Note: the PDK is modified. The flow below ran on IHP SG13G2 with a modified .lib file, in which the cells' delays, pin capacitances and power were randomly rescaled. The results are therefore not those of the original IHP SG13G2. The other PDK files (.lef, .gds, wire RC) are unchanged.

[src/rtl/cp_link_arbiter_nch.sv]
// ---------------------------------------------------------------------------
// cp_link_arbiter_nch
//
// N-phase control-panel link manager with dual-system (sysA / sysB)
// redundancy. Each phase watches the health of both decoded optical frame
// streams and picks one of them through a revertive selection FSM. It
// forwards the chosen payload toward the DSP/PWM side and keeps per-system
// good-frame ("renew") counters. A common read-interrupt strobe is raised
// once every live phase has delivered a frame.
//
// Parameters
//   N_PHASE    number of phase channels
//   DATA_W     payload width per frame
//   CNT_W      renew counter width
//   TIMEOUT    cycles without a good frame before a system is dead (>=2)
//   RECOVER_N  consecutive good sysA frames needed to revert from sysB (>=1)
//
// Ports
//   i_clk, i_reset_n           clock (rising edge), async active-low reset
//   i_frm_vld_A/B [N]          frame-complete strobe per phase
//   i_frm_err_A/B [N]          checksum error, qualified by the strobe
//   i_frm_data_A/B [N*DATA_W]  payload, phase k at [k*DATA_W +: DATA_W]
//   o_data [N*DATA_W]          selected payload, held between updates
//   o_data_vld [N]             1-cycle strobe when a phase slice updates
//   o_comsta [N*4]             per phase {lost, sel_B, alive_B, alive_A}
//   o_renew_cnt_A/B [N*CNT_W]  good-frame counters, wrap around
//   o_rdint                    1-cycle synchronisation strobe to the DSP
//
// Build option
//   CP_ARB_ZERO_ON_LOST_EN  when defined, a phase's o_data slice is cleared
//                           on the cycle after it enters LOST (no strobe).
// ---------------------------------------------------------------------------
module cp_link_arbiter_nch #(
  parameter int N_PHASE   = 3,
  parameter int DATA_W    = 64,
  parameter int CNT_W     = 16,
  parameter int TIMEOUT   = 2000,
  parameter int RECOVER_N = 4
) (
  input  logic                      i_clk,
  input  logic                      i_reset_n,
  input  logic [N_PHASE-1:0]        i_frm_vld_A,
  input  logic [N_PHASE-1:0]        i_frm_err_A,
  input  logic [N_PHASE*DATA_W-1:0] i_frm_data_A,
  input  logic [N_PHASE-1:0]        i_frm_vld_B,
  input  logic [N_PHASE-1:0]        i_frm_err_B,
  input  logic [N_PHASE*DATA_W-1:0] i_frm_data_B,
  output logic [N_PHASE*DATA_W-1:0] o_data,
  output logic [N_PHASE-1:0]        o_data_vld,
  output logic [N_PHASE*4-1:0]      o_comsta,
  output logic [N_PHASE*CNT_W-1:0]  o_renew_cnt_A,
  output logic [N_PHASE*CNT_W-1:0]  o_renew_cnt_B,
  output logic                      o_rdint
);

  localparam int TO_W  = $clog2(TIMEOUT + 1);
  localparam int RUN_W = $clog2(RECOVER_N + 1);
  localparam logic [TO_W-1:0]  TO_MAX  = TO_W'(TIMEOUT);
  localparam logic [RUN_W-1:0] RUN_MAX = RUN_W'(RECOVER_N);
  localparam logic [TO_W-1:0]  TO_ONE  = TO_W'(1);
  localparam logic [RUN_W-1:0] RUN_ONE = RUN_W'(1);
  localparam logic [CNT_W-1:0] CNT_ONE = CNT_W'(1);

  typedef enum logic [1:0] {
    ST_LOST  = 2'd0,
    ST_SEL_A = 2'd1,
    ST_SEL_B = 2'd2
  } state_t;

  // registered state
  state_t                    state_r    [N_PHASE];
  logic [TO_W-1:0]           to_cnt_a_r [N_PHASE];
  logic [TO_W-1:0]           to_cnt_b_r [N_PHASE];
  logic [RUN_W-1:0]          run_a_r    [N_PHASE];
  logic [N_PHASE-1:0]        pend_r;
  logic [N_PHASE*DATA_W-1:0] data_r;
  logic [N_PHASE-1:0]        data_vld_r;
  logic [N_PHASE*CNT_W-1:0]  cnt_a_r;
  logic [N_PHASE*CNT_W-1:0]  cnt_b_r;
  logic                      rdint_r;

  // combinational helpers
  state_t                    state_nxt_s [N_PHASE];
  logic [N_PHASE-1:0]        good_a_s;
  logic [N_PHASE-1:0]        good_b_s;
  logic [N_PHASE-1:0]        bad_a_s;
  logic [N_PHASE-1:0]        alive_a_s;
  logic [N_PHASE-1:0]        alive_b_s;
  logic [N_PHASE-1:0]        live_s;
  logic [N_PHASE-1:0]        fwd_s;
  logic [N_PHASE*DATA_W-1:0] fwd_data_s;
  logic                      issue_s;

  // Frame qualification and health decode from the registered timeout counters
  always_comb begin
    good_a_s  = i_frm_vld_A & ~i_frm_err_A;
    good_b_s  = i_frm_vld_B & ~i_frm_err_B;
    bad_a_s   = i_frm_vld_A & i_frm_err_A;
    alive_a_s = '0;
    alive_b_s = '0;
    for (int k = 0; k < N_PHASE; k++) begin
      alive_a_s[k] = (to_cnt_a_r[k] < TO_MAX);
      alive_b_s[k] = (to_cnt_b_r[k] < TO_MAX);
    end
  end

  // Timeout counters per system and the sysA good-run counter
  always_ff @(posedge i_clk or negedge i_reset_n) begin
    if (!i_reset_n) begin
      for (int k = 0; k < N_PHASE; k++) begin
        to_cnt_a_r[k] <= TO_MAX;
        to_cnt_b_r[k] <= TO_MAX;
        run_a_r[k]    <= '0;
      end
    end else begin
      for (int k = 0; k < N_PHASE; k++) begin
        if (good_a_s[k]) begin
          to_cnt_a_r[k] <= '0;
        end else if (to_cnt_a_r[k] != TO_MAX) begin
          to_cnt_a_r[k] <= to_cnt_a_r[k] + TO_ONE;
        end
        if (good_b_s[k]) begin
          to_cnt_b_r[k] <= '0;
        end else if (to_cnt_b_r[k] != TO_MAX) begin
          to_cnt_b_r[k] <= to_cnt_b_r[k] + TO_ONE;
        end
        // an error frame breaks the run; a good frame extends it even if it
        // is the one reviving a dead sysA; a dead sysA otherwise clears it
        if (bad_a_s[k]) begin
          run_a_r[k] <= '0;
        end else if (good_a_s[k]) begin
          if (run_a_r[k] != RUN_MAX) begin
            run_a_r[k] <= run_a_r[k] + RUN_ONE;
          end
        end else if (!alive_a_s[k]) begin
          run_a_r[k] <= '0;
        end
      end
    end
  end

  // Revertive selection FSM, next-state logic
  always_comb begin
    for (int k = 0; k < N_PHASE; k++) begin
      state_nxt_s[k] = state_r[k];
      case (state_r[k])
        ST_SEL_A: begin
          if (!alive_a_s[k]) begin
            state_nxt_s[k] = alive_b_s[k] ? ST_SEL_B : ST_LOST;
          end else begin
            state_nxt_s[k] = ST_SEL_A;
          end
        end
        ST_SEL_B: begin
          if (!alive_b_s[k]) begin
            state_nxt_s[k] = alive_a_s[k] ? ST_SEL_A : ST_LOST;
          end else if (alive_a_s[k] && (run_a_r[k] == RUN_MAX)) begin
            state_nxt_s[k] = ST_SEL_A;
          end else begin
            state_nxt_s[k] = ST_SEL_B;
          end
        end
        ST_LOST: begin
          if (alive_a_s[k]) begin
            state_nxt_s[k] = ST_SEL_A;
          end else if (alive_b_s[k]) begin
            state_nxt_s[k] = ST_SEL_B;
          end else begin
            state_nxt_s[k] = ST_LOST;
          end
        end
        default: state_nxt_s[k] = ST_LOST;
      endcase
    end
  end

  // Selection FSM state register
  always_ff @(posedge i_clk or negedge i_reset_n) begin
    if (!i_reset_n) begin
      for (int k = 0; k < N_PHASE; k++) begin
        state_r[k] <= ST_LOST;
      end
    end else begin
      for (int k = 0; k < N_PHASE; k++) begin
        state_r[k] <= state_nxt_s[k];
      end
    end
  end

  // Forward decision uses the pre-transition state; rdint issue condition
  always_comb begin
    fwd_s      = '0;
    live_s     = '0;
    fwd_data_s = '0;
    for (int k = 0; k < N_PHASE; k++) begin
      live_s[k] = (state_r[k] != ST_LOST);
      if (state_r[k] == ST_SEL_B) begin
        fwd_s[k]                        = good_b_s[k];
        fwd_data_s[k*DATA_W +: DATA_W] = i_frm_data_B[k*DATA_W +: DATA_W];
      end else begin
        fwd_s[k]                        = good_a_s[k] & (state_r[k] == ST_SEL_A);
        fwd_data_s[k*DATA_W +: DATA_W] = i_frm_data_A[k*DATA_W +: DATA_W];
      end
    end
    // LOST phases are excluded; with every phase LOST nothing is issued
    issue_s = (|live_s) & (&(~live_s | pend_r | fwd_s));
  end

  // Payload, strobes, pending flags and renew counters
  always_ff @(posedge i_clk or negedge i_reset_n) begin
    if (!i_reset_n) begin
      data_r     <= '0;
      data_vld_r <= '0;
      pend_r     <= '0;
      cnt_a_r    <= '0;
      cnt_b_r    <= '0;
      rdint_r    <= 1'b0;
    end else begin
      data_vld_r <= fwd_s;
      rdint_r    <= issue_s;
      // a phase sitting in LOST must not carry a stale pending flag back in
      if (issue_s) begin
        pend_r <= '0;
      end else begin
        pend_r <= (pend_r | fwd_s) & live_s;
      end
      for (int k = 0; k < N_PHASE; k++) begin
        if (fwd_s[k]) begin
          data_r[k*DATA_W +: DATA_W] <= fwd_data_s[k*DATA_W +: DATA_W];
`ifdef CP_ARB_ZERO_ON_LOST_EN
        end else if (state_r[k] == ST_LOST) begin
          data_r[k*DATA_W +: DATA_W] <= '0;
`endif
        end
        if (good_a_s[k]) begin
          cnt_a_r[k*CNT_W +: CNT_W] <= cnt_a_r[k*CNT_W +: CNT_W] + CNT_ONE;
        end
        if (good_b_s[k]) begin
          cnt_b_r[k*CNT_W +: CNT_W] <= cnt_b_r[k*CNT_W +: CNT_W] + CNT_ONE;
        end
      end
    end
  end

  // Status nibble decoded purely from registered state
  always_comb begin
    o_comsta = '0;
    for (int k = 0; k < N_PHASE; k++) begin
      o_comsta[k*4 +: 4] = {(state_r[k] == ST_LOST), (state_r[k] == ST_SEL_B),
                            alive_b_s[k], alive_a_s[k]};
    end
  end

  assign o_data        = data_r;
  assign o_data_vld    = data_vld_r;
  assign o_renew_cnt_A = cnt_a_r;
  assign o_renew_cnt_B = cnt_b_r;
  assign o_rdint       = rdint_r;

endmodule

[config.mk]
export PLATFORM = ihp-sg13g2
export DESIGN_NAME = cp_link_arbiter_nch
export DESIGN_NICKNAME = d
export VERILOG_FILES = /design/src/rtl/cp_link_arbiter_nch.sv
export SDC_FILE = /design/constraint.sdc
export NUM_CORES = 1
export LEC_CHECK = 0
export ABC_AREA = 1
export ABC_CLOCK_PERIOD_IN_PS = 2250
export BUFFER_PORTS_ARGS = -buffer_cell sg13g2_buf_1
export CORE_MARGIN = 35
export CORE_UTILIZATION = 50
export CTS_BUF_LIST = sg13g2_buf_4 sg13g2_buf_8
export CTS_CLUSTER_SIZE = 5
export DETAILED_ROUTE_END_ITERATION = 7
export LIB_FILES = /design/modified/sg13g2_stdcell_typ_1p20V_25C.lib
export PLACE_DENSITY_LB_ADDON = 0.2
export SLEW_MARGIN = 20
export SYNTH_ARGS = -nofsm -noshare
export SYNTH_HDL_FRONTEND = slang
export SYNTH_SLANG_ARGS = --single-unit
[constraint.sdc]
create_clock -name i_clk -period 2.25 [get_ports i_clk]
set_input_delay 0.45 -clock i_clk [delete_from_list [all_inputs] [get_ports i_clk]]
set_output_delay 0.45 -clock i_clk [all_outputs]
set_load 0.03 [all_outputs]
[ihp-sg13g2_excerpts/config.mk]
# Some lines of ihp-sg13g2/config.mk
# The design's config.mk overrides what is set with ?=.
export DONT_USE_CELLS += \
sg13g2_lgcp_1 \
sg13g2_sighold \
sg13g2_slgcp_1 \
sg13g2_dfrbp_2
export IO_PLACER_V ?= Metal2
export IO_PLACER_H ?= Metal3
export CORE_MARGIN ?= 17.5
export PLACE_DENSITY ?= 0.65
export MIN_ROUTING_LAYER    ?= Metal2
export MAX_ROUTING_LAYER    ?= Metal5
[ihp-sg13g2_excerpts/tech.lef]
# Some lines of ihp-sg13g2/lef/sg13g2_tech.lef
LAYER Metal1
  TYPE ROUTING ;
  DIRECTION HORIZONTAL ;
  PITCH 0.42 ;
  WIDTH 0.16 ;
END Metal1
LAYER Metal2
  TYPE ROUTING ;
  DIRECTION VERTICAL ;
  PITCH 0.48 ;
  WIDTH 0.20 ;
END Metal2
LAYER Metal3
  TYPE ROUTING ;
  DIRECTION HORIZONTAL ;
  PITCH 0.42 ;
  WIDTH 0.20 ;
END Metal3
LAYER Metal4
  TYPE ROUTING ;
  DIRECTION VERTICAL ;
  PITCH 0.48 ;
  WIDTH 0.20 ;
END Metal4
LAYER Metal5
  TYPE ROUTING ;
  DIRECTION HORIZONTAL ;
  PITCH 0.42 ;
  WIDTH 0.20 ;
END Metal5
# Some lines of ihp-sg13g2/lef/sg13g2_stdcell.lef
SITE CoreSite
  CLASS CORE ;
  SIZE 0.48 BY 3.78 ;
END CoreSite
[ihp-sg13g2_excerpts/setRC.tcl]
# Some lines of ihp-sg13g2/setRC.tcl
# kohm/um and pF/um, for estimates until the routed wires are extracted.
set_layer_rc -layer Metal2 -resistance 2.53519E-03 -capacitance 1.69121E-04
set_layer_rc -layer Metal3 -resistance 1.54329E-03 -capacitance 1.82832E-04
set_layer_rc -layer Metal4 -resistance 6.31424E-04 -capacitance 1.66454E-04
set_layer_rc -layer Metal5 -resistance 6.84051E-04 -capacitance 8.57431E-05
set_wire_rc -signal -resistance 2.07259E-03 -capacitance 1.73072E-04
set_wire_rc -clock -resistance 2.48603E-03 -capacitance 1.44812E-04
[ihp-sg13g2_excerpts/modified/cells.lib]
/* modified .lib (not the original values) */
/* Excerpt of the modified library that the flow read. Cells: for some kinds of gate, the type with
   the most total area after synthesis (run 1). It also covers part of the worst setup path after
   synthesis (run 1). Delay tables are given for some arcs of that path, cut to the rows and columns
   near its slews and loads. Of an arc's conditions, only those that set its delay on the path are
   kept. The other tables are samples, cut to their first index points. Everything else is left out.
   */
/* /design/modified/sg13g2_stdcell_typ_1p20V_25C.lib (modified) */
library (sg13g2_stdcell_typ_1p20V_25C) {
  delay_model : table_lookup;
  capacitive_load_unit (1,pf);
  leakage_power_unit : "1pW";
  time_unit : "1ns";
  voltage_unit : "1V";
  nom_voltage : 1.2;
  power_lut_template (POWER_7x7ds1) {
    variable_1 : input_transition_time;
    variable_2 : total_output_net_capacitance;
  }
  lu_table_template (TIMING_DELAY_7x7ds1) {
    variable_1 : input_net_transition;
    variable_2 : total_output_net_capacitance;
  }
  power_lut_template (passive_POWER_7x1ds1) {
    variable_1 : input_transition_time;
  }
  cell (sg13g2_a21oi_1) {
    area : 9.072;
    cell_leakage_power : 156.833;
    pin (Y) {
      direction : "output";
      function : "!((A1*A2)+B1)";
      timing () {
        related_pin : "A1";
        timing_sense : negative_unate;
        timing_type : combinational;
        cell_rise (TIMING_DELAY_7x7ds1) {
          index_1 ("0.0186, 0.0966, 0.174");
          index_2 ("0.001, 0.0234");
          values ( \
            "0.0426883, 0.16262", \
            "0.0661095, 0.192157", \
            "0.0789303, 0.216991" \
          );
        }
      }
      internal_power () {
        related_pin : "B1";
        rise_power (POWER_7x7ds1) {
          index_1 ("0.0186, 0.0966, 0.174");
          index_2 ("0.001, 0.0234");
          values ( \
            "0.00313079, 0.00375545", \
            "0.0030478, 0.00340801", \
            "0.00326279, 0.00330114" \
          );
        }
      }
    }
    pin (A1) {
      direction : "input";
      capacitance : 0.00370712;
      rise_capacitance : 0.00367268;
      fall_capacitance : 0.00374156;
    }
    pin (A2) {
      direction : "input";
      capacitance : 0.00375087;
      rise_capacitance : 0.00380786;
      fall_capacitance : 0.00369389;
    }
    pin (B1) {
      direction : "input";
      capacitance : 0.0035403;
      rise_capacitance : 0.00362702;
      fall_capacitance : 0.00345358;
    }
  }
  cell (sg13g2_and3_1) {
    area : 12.7008;
    cell_leakage_power : 148.129;
    pin (X) {
      direction : "output";
      function : "(A*B*C)";
      timing () {
        related_pin : "A";
        timing_sense : positive_unate;
        timing_type : combinational;
        cell_rise (TIMING_DELAY_7x7ds1) {
          index_1 ("0.0186, 0.0966");
          index_2 ("0.001, 0.0234");
          values ( \
            "0.0800114, 0.147302", \
            "0.108313, 0.176058" \
          );
        }
      }
    }
    pin (A) {
      direction : "input";
      capacitance : 0.00294144;
      rise_capacitance : 0.00293318;
      fall_capacitance : 0.00294968;
    }
    pin (B) {
      direction : "input";
      capacitance : 0.00291672;
      rise_capacitance : 0.00296557;
      fall_capacitance : 0.00286786;
    }
    pin (C) {
      direction : "input";
      capacitance : 0.00292608;
      rise_capacitance : 0.00298887;
      fall_capacitance : 0.00286329;
    }
  }
  cell (sg13g2_buf_1) {
    area : 7.2576;
    cell_leakage_power : 90.4599;
    pin (X) {
      direction : "output";
      function : "A";
    }
    pin (A) {
      direction : "input";
      capacitance : 0.00205968;
      rise_capacitance : 0.00208638;
      fall_capacitance : 0.00203299;
    }
  }
  cell (sg13g2_buf_4) {
    area : 14.5152;
    pin (X) {
      direction : "output";
      function : "A";
      timing () {
        related_pin : "A";
        timing_sense : positive_unate;
        timing_type : combinational;
        cell_rise (TIMING_DELAY_7x7ds1) {
          index_1 ("0.0186, 0.0966");
          index_2 ("0.001, 0.0936");
          values ( \
            "0.10346, 0.213849", \
            "0.164341, 0.276457" \
          );
        }
      }
    }
    pin (A) {
      direction : "input";
      capacitance : 0.00336896;
      rise_capacitance : 0.00351187;
      fall_capacitance : 0.00322605;
    }
  }
  cell (sg13g2_buf_8) {
    area : 23.5872;
    pin (X) {
      direction : "output";
      function : "A";
      timing () {
        related_pin : "A";
        timing_sense : positive_unate;
        timing_type : combinational;
        cell_rise (TIMING_DELAY_7x7ds1) {
          index_1 ("0.0186, 0.0966");
          index_2 ("0.001, 0.1872, 0.312");
          values ( \
            "0.0815708, 0.187918, 0.251964", \
            "0.136771, 0.244835, 0.308663" \
          );
        }
      }
    }
    pin (A) {
      direction : "input";
      capacitance : 0.00779486;
      rise_capacitance : 0.00792505;
      fall_capacitance : 0.00766468;
    }
  }
  cell (sg13g2_dfrbpq_1) {
    area : 48.9888;
    cell_leakage_power : 372.677;
    pin (Q) {
      direction : "output";
      function : "IQ";
      timing () {
        related_pin : "CLK";
        timing_sense : non_unate;
        timing_type : rising_edge;
        cell_rise (TIMING_DELAY_7x7ds1) {
          index_1 ("0.0186, 0.0966");
          index_2 ("0.001, 0.0234");
          values ( \
            "0.250099, 0.35449", \
            "0.310213, 0.415523" \
          );
        }
      }
    }
    pin (CLK) {
      direction : "input";
      capacitance : 0.00337901;
      rise_capacitance : 0.00362261;
      fall_capacitance : 0.00309481;
      internal_power () {
        rise_power (passive_POWER_7x1ds1) {
          index_1 ("0.0186, 0.0966");
          values ( \
            "0.0166807, 0.0160974" \
          );
        }
      }
    }
    pin (D) {
      direction : "input";
      capacitance : 0.00173194;
      rise_capacitance : 0.00171963;
      fall_capacitance : 0.00174426;
    }
    pin (RESET_B) {
      direction : "input";
      capacitance : 0.00620573;
      rise_capacitance : 0.00621784;
      fall_capacitance : 0.00619562;
    }
    ff (IQ,IQN) {
      clear : "RESET_B'";
      clocked_on : "CLK";
      next_state : "D";
    }
  }
  cell (sg13g2_inv_1) {
    area : 5.4432;
    cell_leakage_power : 93.8748;
    pin (Y) {
      direction : "output";
      function : "!(A)";
      timing () {
        related_pin : "A";
        timing_sense : negative_unate;
        timing_type : combinational;
        cell_fall (TIMING_DELAY_7x7ds1) {
          index_1 ("0.0186, 0.0966, 0.174");
          index_2 ("0.001, 0.0234");
          values ( \
            "0.0216733, 0.0786415", \
            "0.0432558, 0.128457", \
            "0.0549434, 0.165566" \
          );
        }
      }
    }
    pin (A) {
      direction : "input";
      capacitance : 0.00301082;
      rise_capacitance : 0.00306516;
      fall_capacitance : 0.0029565;
    }
  }
  cell (sg13g2_nand2_1) {
    area : 7.2576;
    cell_leakage_power : 90.9951;
    pin (Y) {
      direction : "output";
      function : "!(A*B)";
      timing () {
        related_pin : "A";
        timing_sense : negative_unate;
        timing_type : combinational;
        cell_rise (TIMING_DELAY_7x7ds1) {
          index_1 ("0.0186, 0.0966");
          index_2 ("0.001, 0.0234");
          values ( \
            "0.0379391, 0.145057", \
            "0.0729884, 0.216287" \
          );
        }
      }
    }
    pin (A) {
      direction : "input";
      capacitance : 0.00245304;
      rise_capacitance : 0.00248849;
      fall_capacitance : 0.00241759;
    }
    pin (B) {
      direction : "input";
      capacitance : 0.0025314;
      rise_capacitance : 0.00263163;
      fall_capacitance : 0.00243117;
    }
  }
  cell (sg13g2_nor2_1) {
    area : 7.2576;
    pin (Y) {
      direction : "output";
      function : "!(A+B)";
      timing () {
        related_pin : "B";
        timing_sense : negative_unate;
        timing_type : combinational;
        cell_rise (TIMING_DELAY_7x7ds1) {
          index_1 ("0.0186, 0.0966");
          index_2 ("0.001, 0.0234");
          values ( \
            "0.0489123, 0.23168", \
            "0.0804793, 0.280399" \
          );
        }
      }
    }
    pin (A) {
      direction : "input";
      capacitance : 0.00276702;
      rise_capacitance : 0.00274108;
      fall_capacitance : 0.00279295;
    }
    pin (B) {
      direction : "input";
      capacitance : 0.00265634;
      rise_capacitance : 0.00272342;
      fall_capacitance : 0.00258926;
    }
  }
  cell (sg13g2_nor2b_1) {
    area : 9.072;
    cell_leakage_power : 144.586;
    pin (Y) {
      direction : "output";
      function : "!(A+!B_N)";
    }
    pin (A) {
      direction : "input";
      capacitance : 0.00266037;
      rise_capacitance : 0.00272762;
      fall_capacitance : 0.00259312;
    }
    pin (B_N) {
      direction : "input";
      capacitance : 0.002062;
      rise_capacitance : 0.00208948;
      fall_capacitance : 0.00203452;
    }
  }
  cell (sg13g2_o21ai_1) {
    area : 9.072;
    cell_leakage_power : 92.4472;
    pin (Y) {
      direction : "output";
      function : "!((A1+A2)*B1)";
      timing () {
        related_pin : "A1";
        timing_sense : negative_unate;
        timing_type : combinational;
        cell_rise (TIMING_DELAY_7x7ds1) {
          index_1 ("0.0186, 0.0966, 0.174");
          index_2 ("0.001, 0.0234, 0.039");
          values ( \
            "0.0775361, 0.259407, 0.383941", \
            "0.110604, 0.296997, 0.42186", \
            "0.132105, 0.329167, 0.454487" \
          );
        }
      }
      internal_power () {
        related_pin : "B1";
        rise_power (POWER_7x7ds1) {
          index_1 ("0.0186, 0.0966, 0.174");
          index_2 ("0.001, 0.0234");
          values ( \
            "0.00262373, 0.00341938", \
            "0.00238613, 0.00305371", \
            "0.00261584, 0.0028296" \
          );
        }
      }
    }
    pin (A1) {
      direction : "input";
      capacitance : 0.00293325;
      rise_capacitance : 0.00301384;
      fall_capacitance : 0.00285266;
    }
    pin (A2) {
      direction : "input";
      capacitance : 0.00290632;
      rise_capacitance : 0.00306896;
      fall_capacitance : 0.00274368;
    }
    pin (B1) {
      direction : "input";
      capacitance : 0.00279238;
      rise_capacitance : 0.00287067;
      fall_capacitance : 0.00271409;
    }
  }
  cell (sg13g2_or3_1) {
    area : 12.7008;
    cell_leakage_power : 182.885;
    pin (X) {
      direction : "output";
      function : "(A+B+C)";
      timing () {
        related_pin : "A";
        timing_sense : positive_unate;
        timing_type : combinational;
        cell_rise (TIMING_DELAY_7x7ds1) {
          index_1 ("0.0186, 0.0966");
          index_2 ("0.001, 0.0234");
          values ( \
            "0.0677842, 0.138807", \
            "0.110714, 0.182151" \
          );
        }
      }
    }
    pin (A) {
      direction : "input";
      capacitance : 0.0031909;
      rise_capacitance : 0.00320392;
      fall_capacitance : 0.0031779;
    }
    pin (B) {
      direction : "input";
      capacitance : 0.00310898;
      rise_capacitance : 0.00315419;
      fall_capacitance : 0.00306378;
    }
    pin (C) {
      direction : "input";
      capacitance : 0.00295579;
      rise_capacitance : 0.00307425;
      fall_capacitance : 0.00283734;
    }
  }
  cell (sg13g2_xor2_1) {
    area : 14.5152;
    cell_leakage_power : 290.163;
    pin (X) {
      direction : "output";
      function : "(A^B)";
      timing () {
        related_pin : "B";
        timing_sense : positive_unate;
        timing_type : combinational;
        when : "!A";
        cell_rise (TIMING_DELAY_7x7ds1) {
          index_1 ("0.0186, 0.0966, 0.174");
          index_2 ("0.001, 0.0234");
          values ( \
            "0.119774, 0.325355", \
            "0.169882, 0.378938", \
            "0.203949, 0.413126" \
          );
        }
      }
    }
    pin (A) {
      direction : "input";
      capacitance : 0.00551546;
      rise_capacitance : 0.0055811;
      fall_capacitance : 0.0054498;
    }
    pin (B) {
      direction : "input";
      capacitance : 0.00493019;
      rise_capacitance : 0.0050081;
      fall_capacitance : 0.00485227;
    }
  }
}
# results with the modified .lib
# == Cells and area after synthesis (run 1), for the excerpt's cell types ==
# synth_cells_by_type
cell,count,total_area_um2
dfrbpq_1,376,18419.8
a21oi_1,277,2512.9
o21ai_1,232,2104.7
nor2b_1,195,1769.0
nand2_1,219,1589.4
nor2_1,140,1016.1
buf_1,87,631.4
and3_1,48,609.6
inv_1,112,609.6
xor2_1,38,551.6
buf_8,2,47.2
or3_1,2,25.4
buf_4,1,14.5
types not in the excerpt (18),147,1518.5
all cells,1876,31419.8

# == Slew, load and delay along the worst setup path after synthesis (run 1) ==
# No wires, ideal clock.
# synth_launch
kind,input port to flip-flop
port_arrival_ns,0.4500
# synth_arcs
cell,pins,edge_in_out,input_transition_ns,load_pF,arc_delay_ns
inv_1,A->Y,rise->fall,0.0000,0.0026,0.0201
nor2_1,B->Y,fall->rise,0.0125,0.0035,0.0668
buf_4,A->X,rise->rise,0.0640,0.0253,0.1682
and3_1,A->X,rise->rise,0.0640,0.0144,0.1368
and3_1,A->X,rise->rise,0.0701,0.0143,0.1389
and3_1,A->X,rise->rise,0.0708,0.0143,0.1392
and3_1,A->X,rise->rise,0.0708,0.0143,0.1392
and3_1,A->X,rise->rise,0.0708,0.0143,0.1392
and3_1,A->X,rise->rise,0.0708,0.0079,0.1199
buf_8,A->X,rise->rise,0.0501,0.0217,0.1157
xor2_1,B->X,rise->rise,0.0376,0.0017,0.1386
# synth_capture
arrival_time_ns,1.7725
t_required_ns,2.0176
setup_slack_ns,0.2450

# results with the modified .lib
==> results of run 1 <==
## repair_timing
action	CTS	global route
cloned	0	0
gates resized for setup	15	21
pin swaps	3	8
setup buffers	3	12
endpoints found under the setup margin	6	10
## cells in the final DEF (no fill, tap or decap), drive strengths merged, types with 3 or more instances in the layout
cell type / instances
buf: 1071
dfrbpq: 376
a21oi: 277
o21ai: 232
nand2: 225
nor2b: 195
nor2: 149
inv: 116
and3: 51
nor3: 42
xor2: 38
and2: 24
nand3: 10
nand4: 7
nor4: 7
a221oi: 6
xnor2: 5
a22oi: 4
nand2b: 3
## cell type report
type                            instances  area [um2]
Clock buffer                           98        2302
Clock inverter                          1       10.89
Fill cell                            3066       21000
Inverter                              115       642.3
Multi-Input combinational cell       1278       11570
Sequential cell                       376       18420
Timing Repair Buffer                  973        7611
## where the power goes
part / total, W / switching (W) / internal, W
Sequential: 0.0155 / 0.000361 / 0.0151
Combinational: 0.00300 / 0.00171 / 0.00128
Clock: 0.00800 / 0.00200 / 0.00601
Total: 0.0265 / 0.00407 / 0.0224
## stage by stage
| stage | hold slack [ns] | instance area (um2) | utilization, % | TNS, ns | cells |
|---|---|---|---|---|---|
| final | 0.1982 | 40560 | 65.88 | 0 | 2841 |
| after global routing | 0.1360 | 40560 | 65.88 | -0.1077 | 2841 |
| after global placement | 0.4136 | 37980 | 61.69 | 0 | 2725 |
| after CTS | 0.1496 | 40380 | 65.60 | -0.04058 | 2829 |
| after floorplan | 0.4094 | 31420 | - | 0 | 1876 |
| after detailed placement | 0.4227 | 37990 | 61.71 | -0.04442 | 2727 |
## sequential cells by signal (all words and copies together) (netlist names)
register and cells:
o_data 192, o_data_vld 3, o_rdint 1, o_renew_cnt_A 48, o_renew_cnt_B 48, pend_r 3, run_a_r 9, state_r 6
to_cnt_a_r 33, to_cnt_b_r 33
## worst max-delay path, cell delays in order (launching register included)
cell      delay [ns]
dfrbpq_1        0.36
nor3_2          0.17
nand2_1         0.16
a21oi_1         0.12
inv_1           0.14
buf_2           0.22
## worst paths after layout
kind / end / slack [ns] / cells after the start
worst max register to register: o_data[127] / 0.27 / 9
worst min register to register: o_renew_cnt_B[14] / 0.44 / 2
worst max-delay path: o_comsta[4] / 0.13 / 5
worst min-delay path: o_data[108] / 0.20 / 3
min in group asynchronous: o_data[176] / 0.66 / 2
max in group asynchronous: o_renew_cnt_B[38] / 0.79 / 4
## kinds of logic after synthesis
family / share of synthesized area, %
buf+inv: 4.706
xor+xnor: 1.986
compound gates: 15.11
simple gates: 19.57
flops: 58.62
## routing by layer
| layer | GRT usage (%) | vias up |
|---|---|---|
| Metal3 | 19.20 | 296 |
| Metal2 | 25.31 | 7464 |
| Metal1 | - | 8472 |
| Metal4 | 0.09822 | 8 |
| Metal5 | 0 | - |
==> metrics.txt, run 1 <==
status=finished with violations; failing checks=fanout limit; Die ar.=102800 um2; I/O pin total=702; Max-Cap Viols=0; share of post-route cells with drive strength above 1=7.145%; routed wl Metal4=1.671 mm; vias in the first global route=16468; Vias=16240; Die Ht=320.7 um; routed wire length on Metal3=43.77 mm; Metal2 wire length=46.08 mm; root buffer cell=buf_8; Netlist Area Pre-Place=31420 um2; Fin. Hold Viols=0; Max Used Layer=Metal5; CTS H-tree lvls=4; Nets=3235; Crit path arrival time=1.67 ns; die width=320.7 um; initial core utilization=51.04%; Diodes inserted=0; period utilisation layout=94.35%; worst skew pair latency=0.51 ns; leading cell types by count after synthesis=dfrbpq_1 (376), a21oi_1 (277), o21ai_1 (232); DRC=0; routability cong.=0.6508; worst vdd ir=38480 uV; Clock Pin Slew Worst Setup and Hold Paths=0.04 ns; Hold Startpoint=i_frm_data_B[108]; slew margin rel.=83.93%; Global Route Usage Sum=11.02%; RSZ-0062 raised after global routing=true; leakage power=1518 nW; sequential-to-total area share from yosys stat=58.62%; minimum clock period=2.123 ns; Final ANT Viol Nets=0; clock buffer depth=3; crit path kind=reg -> out; HPWL Detailed=78.04 mm; initial antenna violation count=0; standard-cell row count=65; power density over cell area=652.2 nW/um2; synthesized flop and latch total=376; Power Total=0.02645 W; worst-path maximum fanout=5; fin worst setup slack=0.1271 ns; worst path required time=1.80 ns; FMAX=471.0 MHz; hold_buf cts=0; Final Setup Violations=0; Pins Over Slew Limit=0; Layout Skew=0.01144 ns; post-synthesis area per instance=16.75 um2; IO buf count=701; max-fanout violation count=1; CTS tree=built; TritonCTS Buffers=93; Synth top area share=58.62%; first-pass detailed-route iteration total=4; pre-CTS setup slack=-0.04442 ns; Synth cell types=31; DRT Wirelength=91.56 mm; Via density=5.716; largest net degree at the start of global routing=17; first-pass GRT wire length=128.4 mm; Avg WL per Cell=32.23 um; Initial DRC Count=914; Synthesized Nets=2274; Worst Max-Slew Pin Slew=0.4030 ns; Core Region=61560 um2; crit path from=to_cnt_a_r[19]; RR Startpoint=state_r[3]; Most used DFF post-synth=dfrbpq_1; Worst setup EP type=output port; number of tapcells=0; hold crit path type=in -> reg; synthesis-to-finish area growth=29.09%; grt total ovfl=0; top cells by area, synth=dfrbpq_1 (59%), a21oi_1 (8.0%), o21ai_1 (6.7%); CP Launch Type=register; synth warn=1; Clock Sink Count=376; most numerous cell in the Yosys netlist=dfrbpq_1; Post-Syn Instances=1876; area leader, netlist=dfrbpq_1
(Power assumes the default switching activity.)
==> run 2: changes to the inputs <==
- ABC_AREA: 1 -> unset
# results with the modified .lib
==> run 2 against run 1 <==
The flow still finishes with violations (fanout limit). Largest cell class unchanged. First-iteration DRC count is 20% higher. Critical path type unchanged. Worst hold slack worse by 0.0085 ns. Combinational power is 1% lower.
==> metrics.txt, run 2 <==
status=finished with violations; failing checks=fanout limit; max FFs per register=192 (unchanged); largest net degree at the start of global routing=17 (unchanged); clock buffer depth=3 (unchanged); initial core utilization=50.75% (-0.28 points); sequential-to-total area share from yosys stat=57.51% (-1.1 points); max-fanout violation count=1 (unchanged); Multi-input gate area=12460 um2 (+7.7%); die width=323.1 um (+0.75%); Clock Pin Slew Worst Setup and Hold Paths=0.04 ns (about the same); DRT Wirelength=96.12 mm (+5.0%); Die ar.=104400 um2 (+1.5%); Worst Hold Slack=0.1897 ns (-0.008453 ns); Synthesized Nets=2248 (-1.1%); Worst Max-Slew Pin Slew=0.4333 ns (+0.03035 ns); slew margin rel.=82.72% (-1.2 points); synthesis-to-finish area growth=27.50%; Most used DFF post-synth=dfrbpq_1; commonest non-fill, non-tap cell in the layout=buf_1; switching power=0.004161 W (+2.3%); Internal Power=0.02250 W (+0.53%); Core Region=63110 um2 (+2.5%); Clock Sink Count=376 (unchanged); number of tapcells=0 (unchanged); minimum clock period=2.169 ns (+0.04569 ns); Max-Cap Viols=0 (unchanged); most numerous cell in the Yosys netlist=dfrbpq_1; Netlist Area Pre-Place=32030 um2 (+1.9%); hold crit path type=in -> reg; Fin. Hold Viols=0 (unchanged); Switching Share=15.60% (+0.22 points); Avg WL per Cell=34.53 um (+7.1%); commonest non-fill, non-tap cells in the layout=buf_1 (897), dfrbpq_1 (375), nand2_1 (260); TritonCTS Buffers=93 (unchanged); FMAX=461.1 MHz (-2.1%); DRC=0 (unchanged); CTS H-tree lvls=4 (unchanged); Post-Syn Instances=1850 (-1.4%); Vias=16402 (+1.0%); CTS tree=built; Synth cell types=27 (-13%); period utilisation layout=96.38% (+2.0 points); worst-path maximum fanout=5 (unchanged); Via density=5.892 (+3.1%); synthesized flop and latch total=376 (unchanged); routability cong.=0.6820 (+4.8%); top cells by area, synth=dfrbpq_1 (58%), nand2_1 (5.9%), o21ai_1 (5.8%); grt total ovfl=0 (unchanged); cell area after layout=40840 um2 (+0.69%); CP Launch Type=register; Diodes inserted=0 (unchanged); Nets=3178 (-1.8%); Worst setup EP type=output port; worst vdd ir=12410 uV (-68%); I/O pin total=702 (unchanged); Core Util, Final=64.71% (-1.2 points); worst skew pair latency=0.52 ns (about the same); first-pass GRT wire length=133.3 mm (+3.8%); Global Route Usage Sum=11.46% (+0.44 points); register area=18420 um2 (about the same); Initial DRC Count=1093 (+20%); post-synthesis area per instance=17.31 um2 (+3.4%); share of post-route cells with drive strength above 1=6.358% (-0.79 points); Final Setup Violations=0 (unchanged); area leader, netlist=dfrbpq_1; clock power share=30.1% (-0.2 points); Layout Skew=0.01851 ns (+0.007074 ns); root buffer cell=buf_8; power density over cell area=652.9 nW/um2 (+0.11%); vias in the first global route=16574 (+0.64%); Placed Instance Area=38460 um2 (+1.2%); first-pass detailed-route iteration total=5 (+1); Seq pwr share=58.8% (+0.4 points); crit path kind=reg -> out; worst path required time=1.80 ns (about the same); initial antenna violation count=1 (+1); IO buf count=701 (unchanged); Die Ht=323.1 um (+0.75%); HPWL Detailed=82.70 mm (+6.0%); leakage power=1613 nW (+6.3%); Crit path arrival time=1.72 ns (+0.05 ns); Pins Over Slew Limit=0 (unchanged); Synth top area share=57.51% (-1.1 points); leading cell types by count after synthesis=dfrbpq_1 (376), nand2_1 (260), o21ai_1 (204); hold_buf cts=0 (unchanged); Final ANT Viol Nets=0 (unchanged); # fillers=3164 (+3.2%); Setup TNS=0 ns (unchanged); standard-cell row count=66 (+1.5%); R2R setup slack=0.10 ns (-0.17 ns); combinational power share=11.1% (-0.2 points); synth warn=1 (unchanged)
[run 2: cells by family after synthesis]
| kind of cell | synth area share (%) |
|---|---|
| compound gates | 12.33 |
| xor+xnor | 6.027 |
| buf+inv | 3.705 |
| flops | 57.51 |
| simple gates | 20.43 |
[run 2: per-stage QoR]
stage	total power [W]	setup WS (ns)	cells
2_1_floorplan	0.01727	0.3478	1850
3_3_place_gp	0.01874	0.07811	2683
3_5_place_dp	0.01881	0.04437	2683
4_1_cts	0.02672	0.007520	2782
5_1_grt	0.02723	-0.04076	2784
6_report	0.02666	0.08136	2784
[run 2: power by group through the flow]
stage	sequential (W)	clock (W)	combinational (W)
2_1_floorplan	0.0164	0	0.000859
3_3_place_gp	0.0158	0	0.00295
3_5_place_dp	0.0158	0	0.00297
4_1_cts	0.0157	0.00805	0.00299
5_1_grt	0.0157	0.00833	0.00315
6_report	0.0157	0.00803	0.00296
[run 2: worst paths after layout]
| kind | startpoint | endpoint | cells after the start |
|---|---|---|---|
| worst max-delay path | to_cnt_a_r[28] | o_comsta[0] | 5 |
| worst min-delay path | i_frm_data_A[104] | o_data[104] | 3 |
| worst max register to register | state_r[4] | o_data[2] | 7 |
| worst min register to register | run_a_r[5] | run_a_r[5] | 1 |
| max in group asynchronous | i_reset_n | o_renew_cnt_B[31] | 3 |
| min in group asynchronous | i_reset_n | o_renew_cnt_B[44] | 2 |
[run 2: timing repair]
item,CTS,global route
resized for setup,4,11
pin swaps,0,1
setup buffers,0,2
endpoints found under the setup margin,3,18
[run 2: metal layers]
layer | global-route usage, % | vias to the layer above | routed length [um]
Metal5 | 0 | - | 84
Metal4 | 0.4074 | 10 | 2846
Metal3 | 18.52 | 381 | 43490
Metal2 | 27.83 | 7629 | 49700
Metal1 | - | 8382 | -
[run 2: worst max-delay path, stage by stage, from the launching register on]
cell,delay [ns]
dfrbpq_1,0.31
or2_1,0.18
nor4_2,0.20
buf_2,0.23
inv_1,0.06
buf_1,0.22
[run 2: final cells by class]
class	count	share of cell area, %
clock buffer	98	5.638
clock inverter	1	0.02666
sequential	376	45.11
timing repair buffer	967	18.35
inverter	28	0.3776
multi-input combinational	1314	30.50
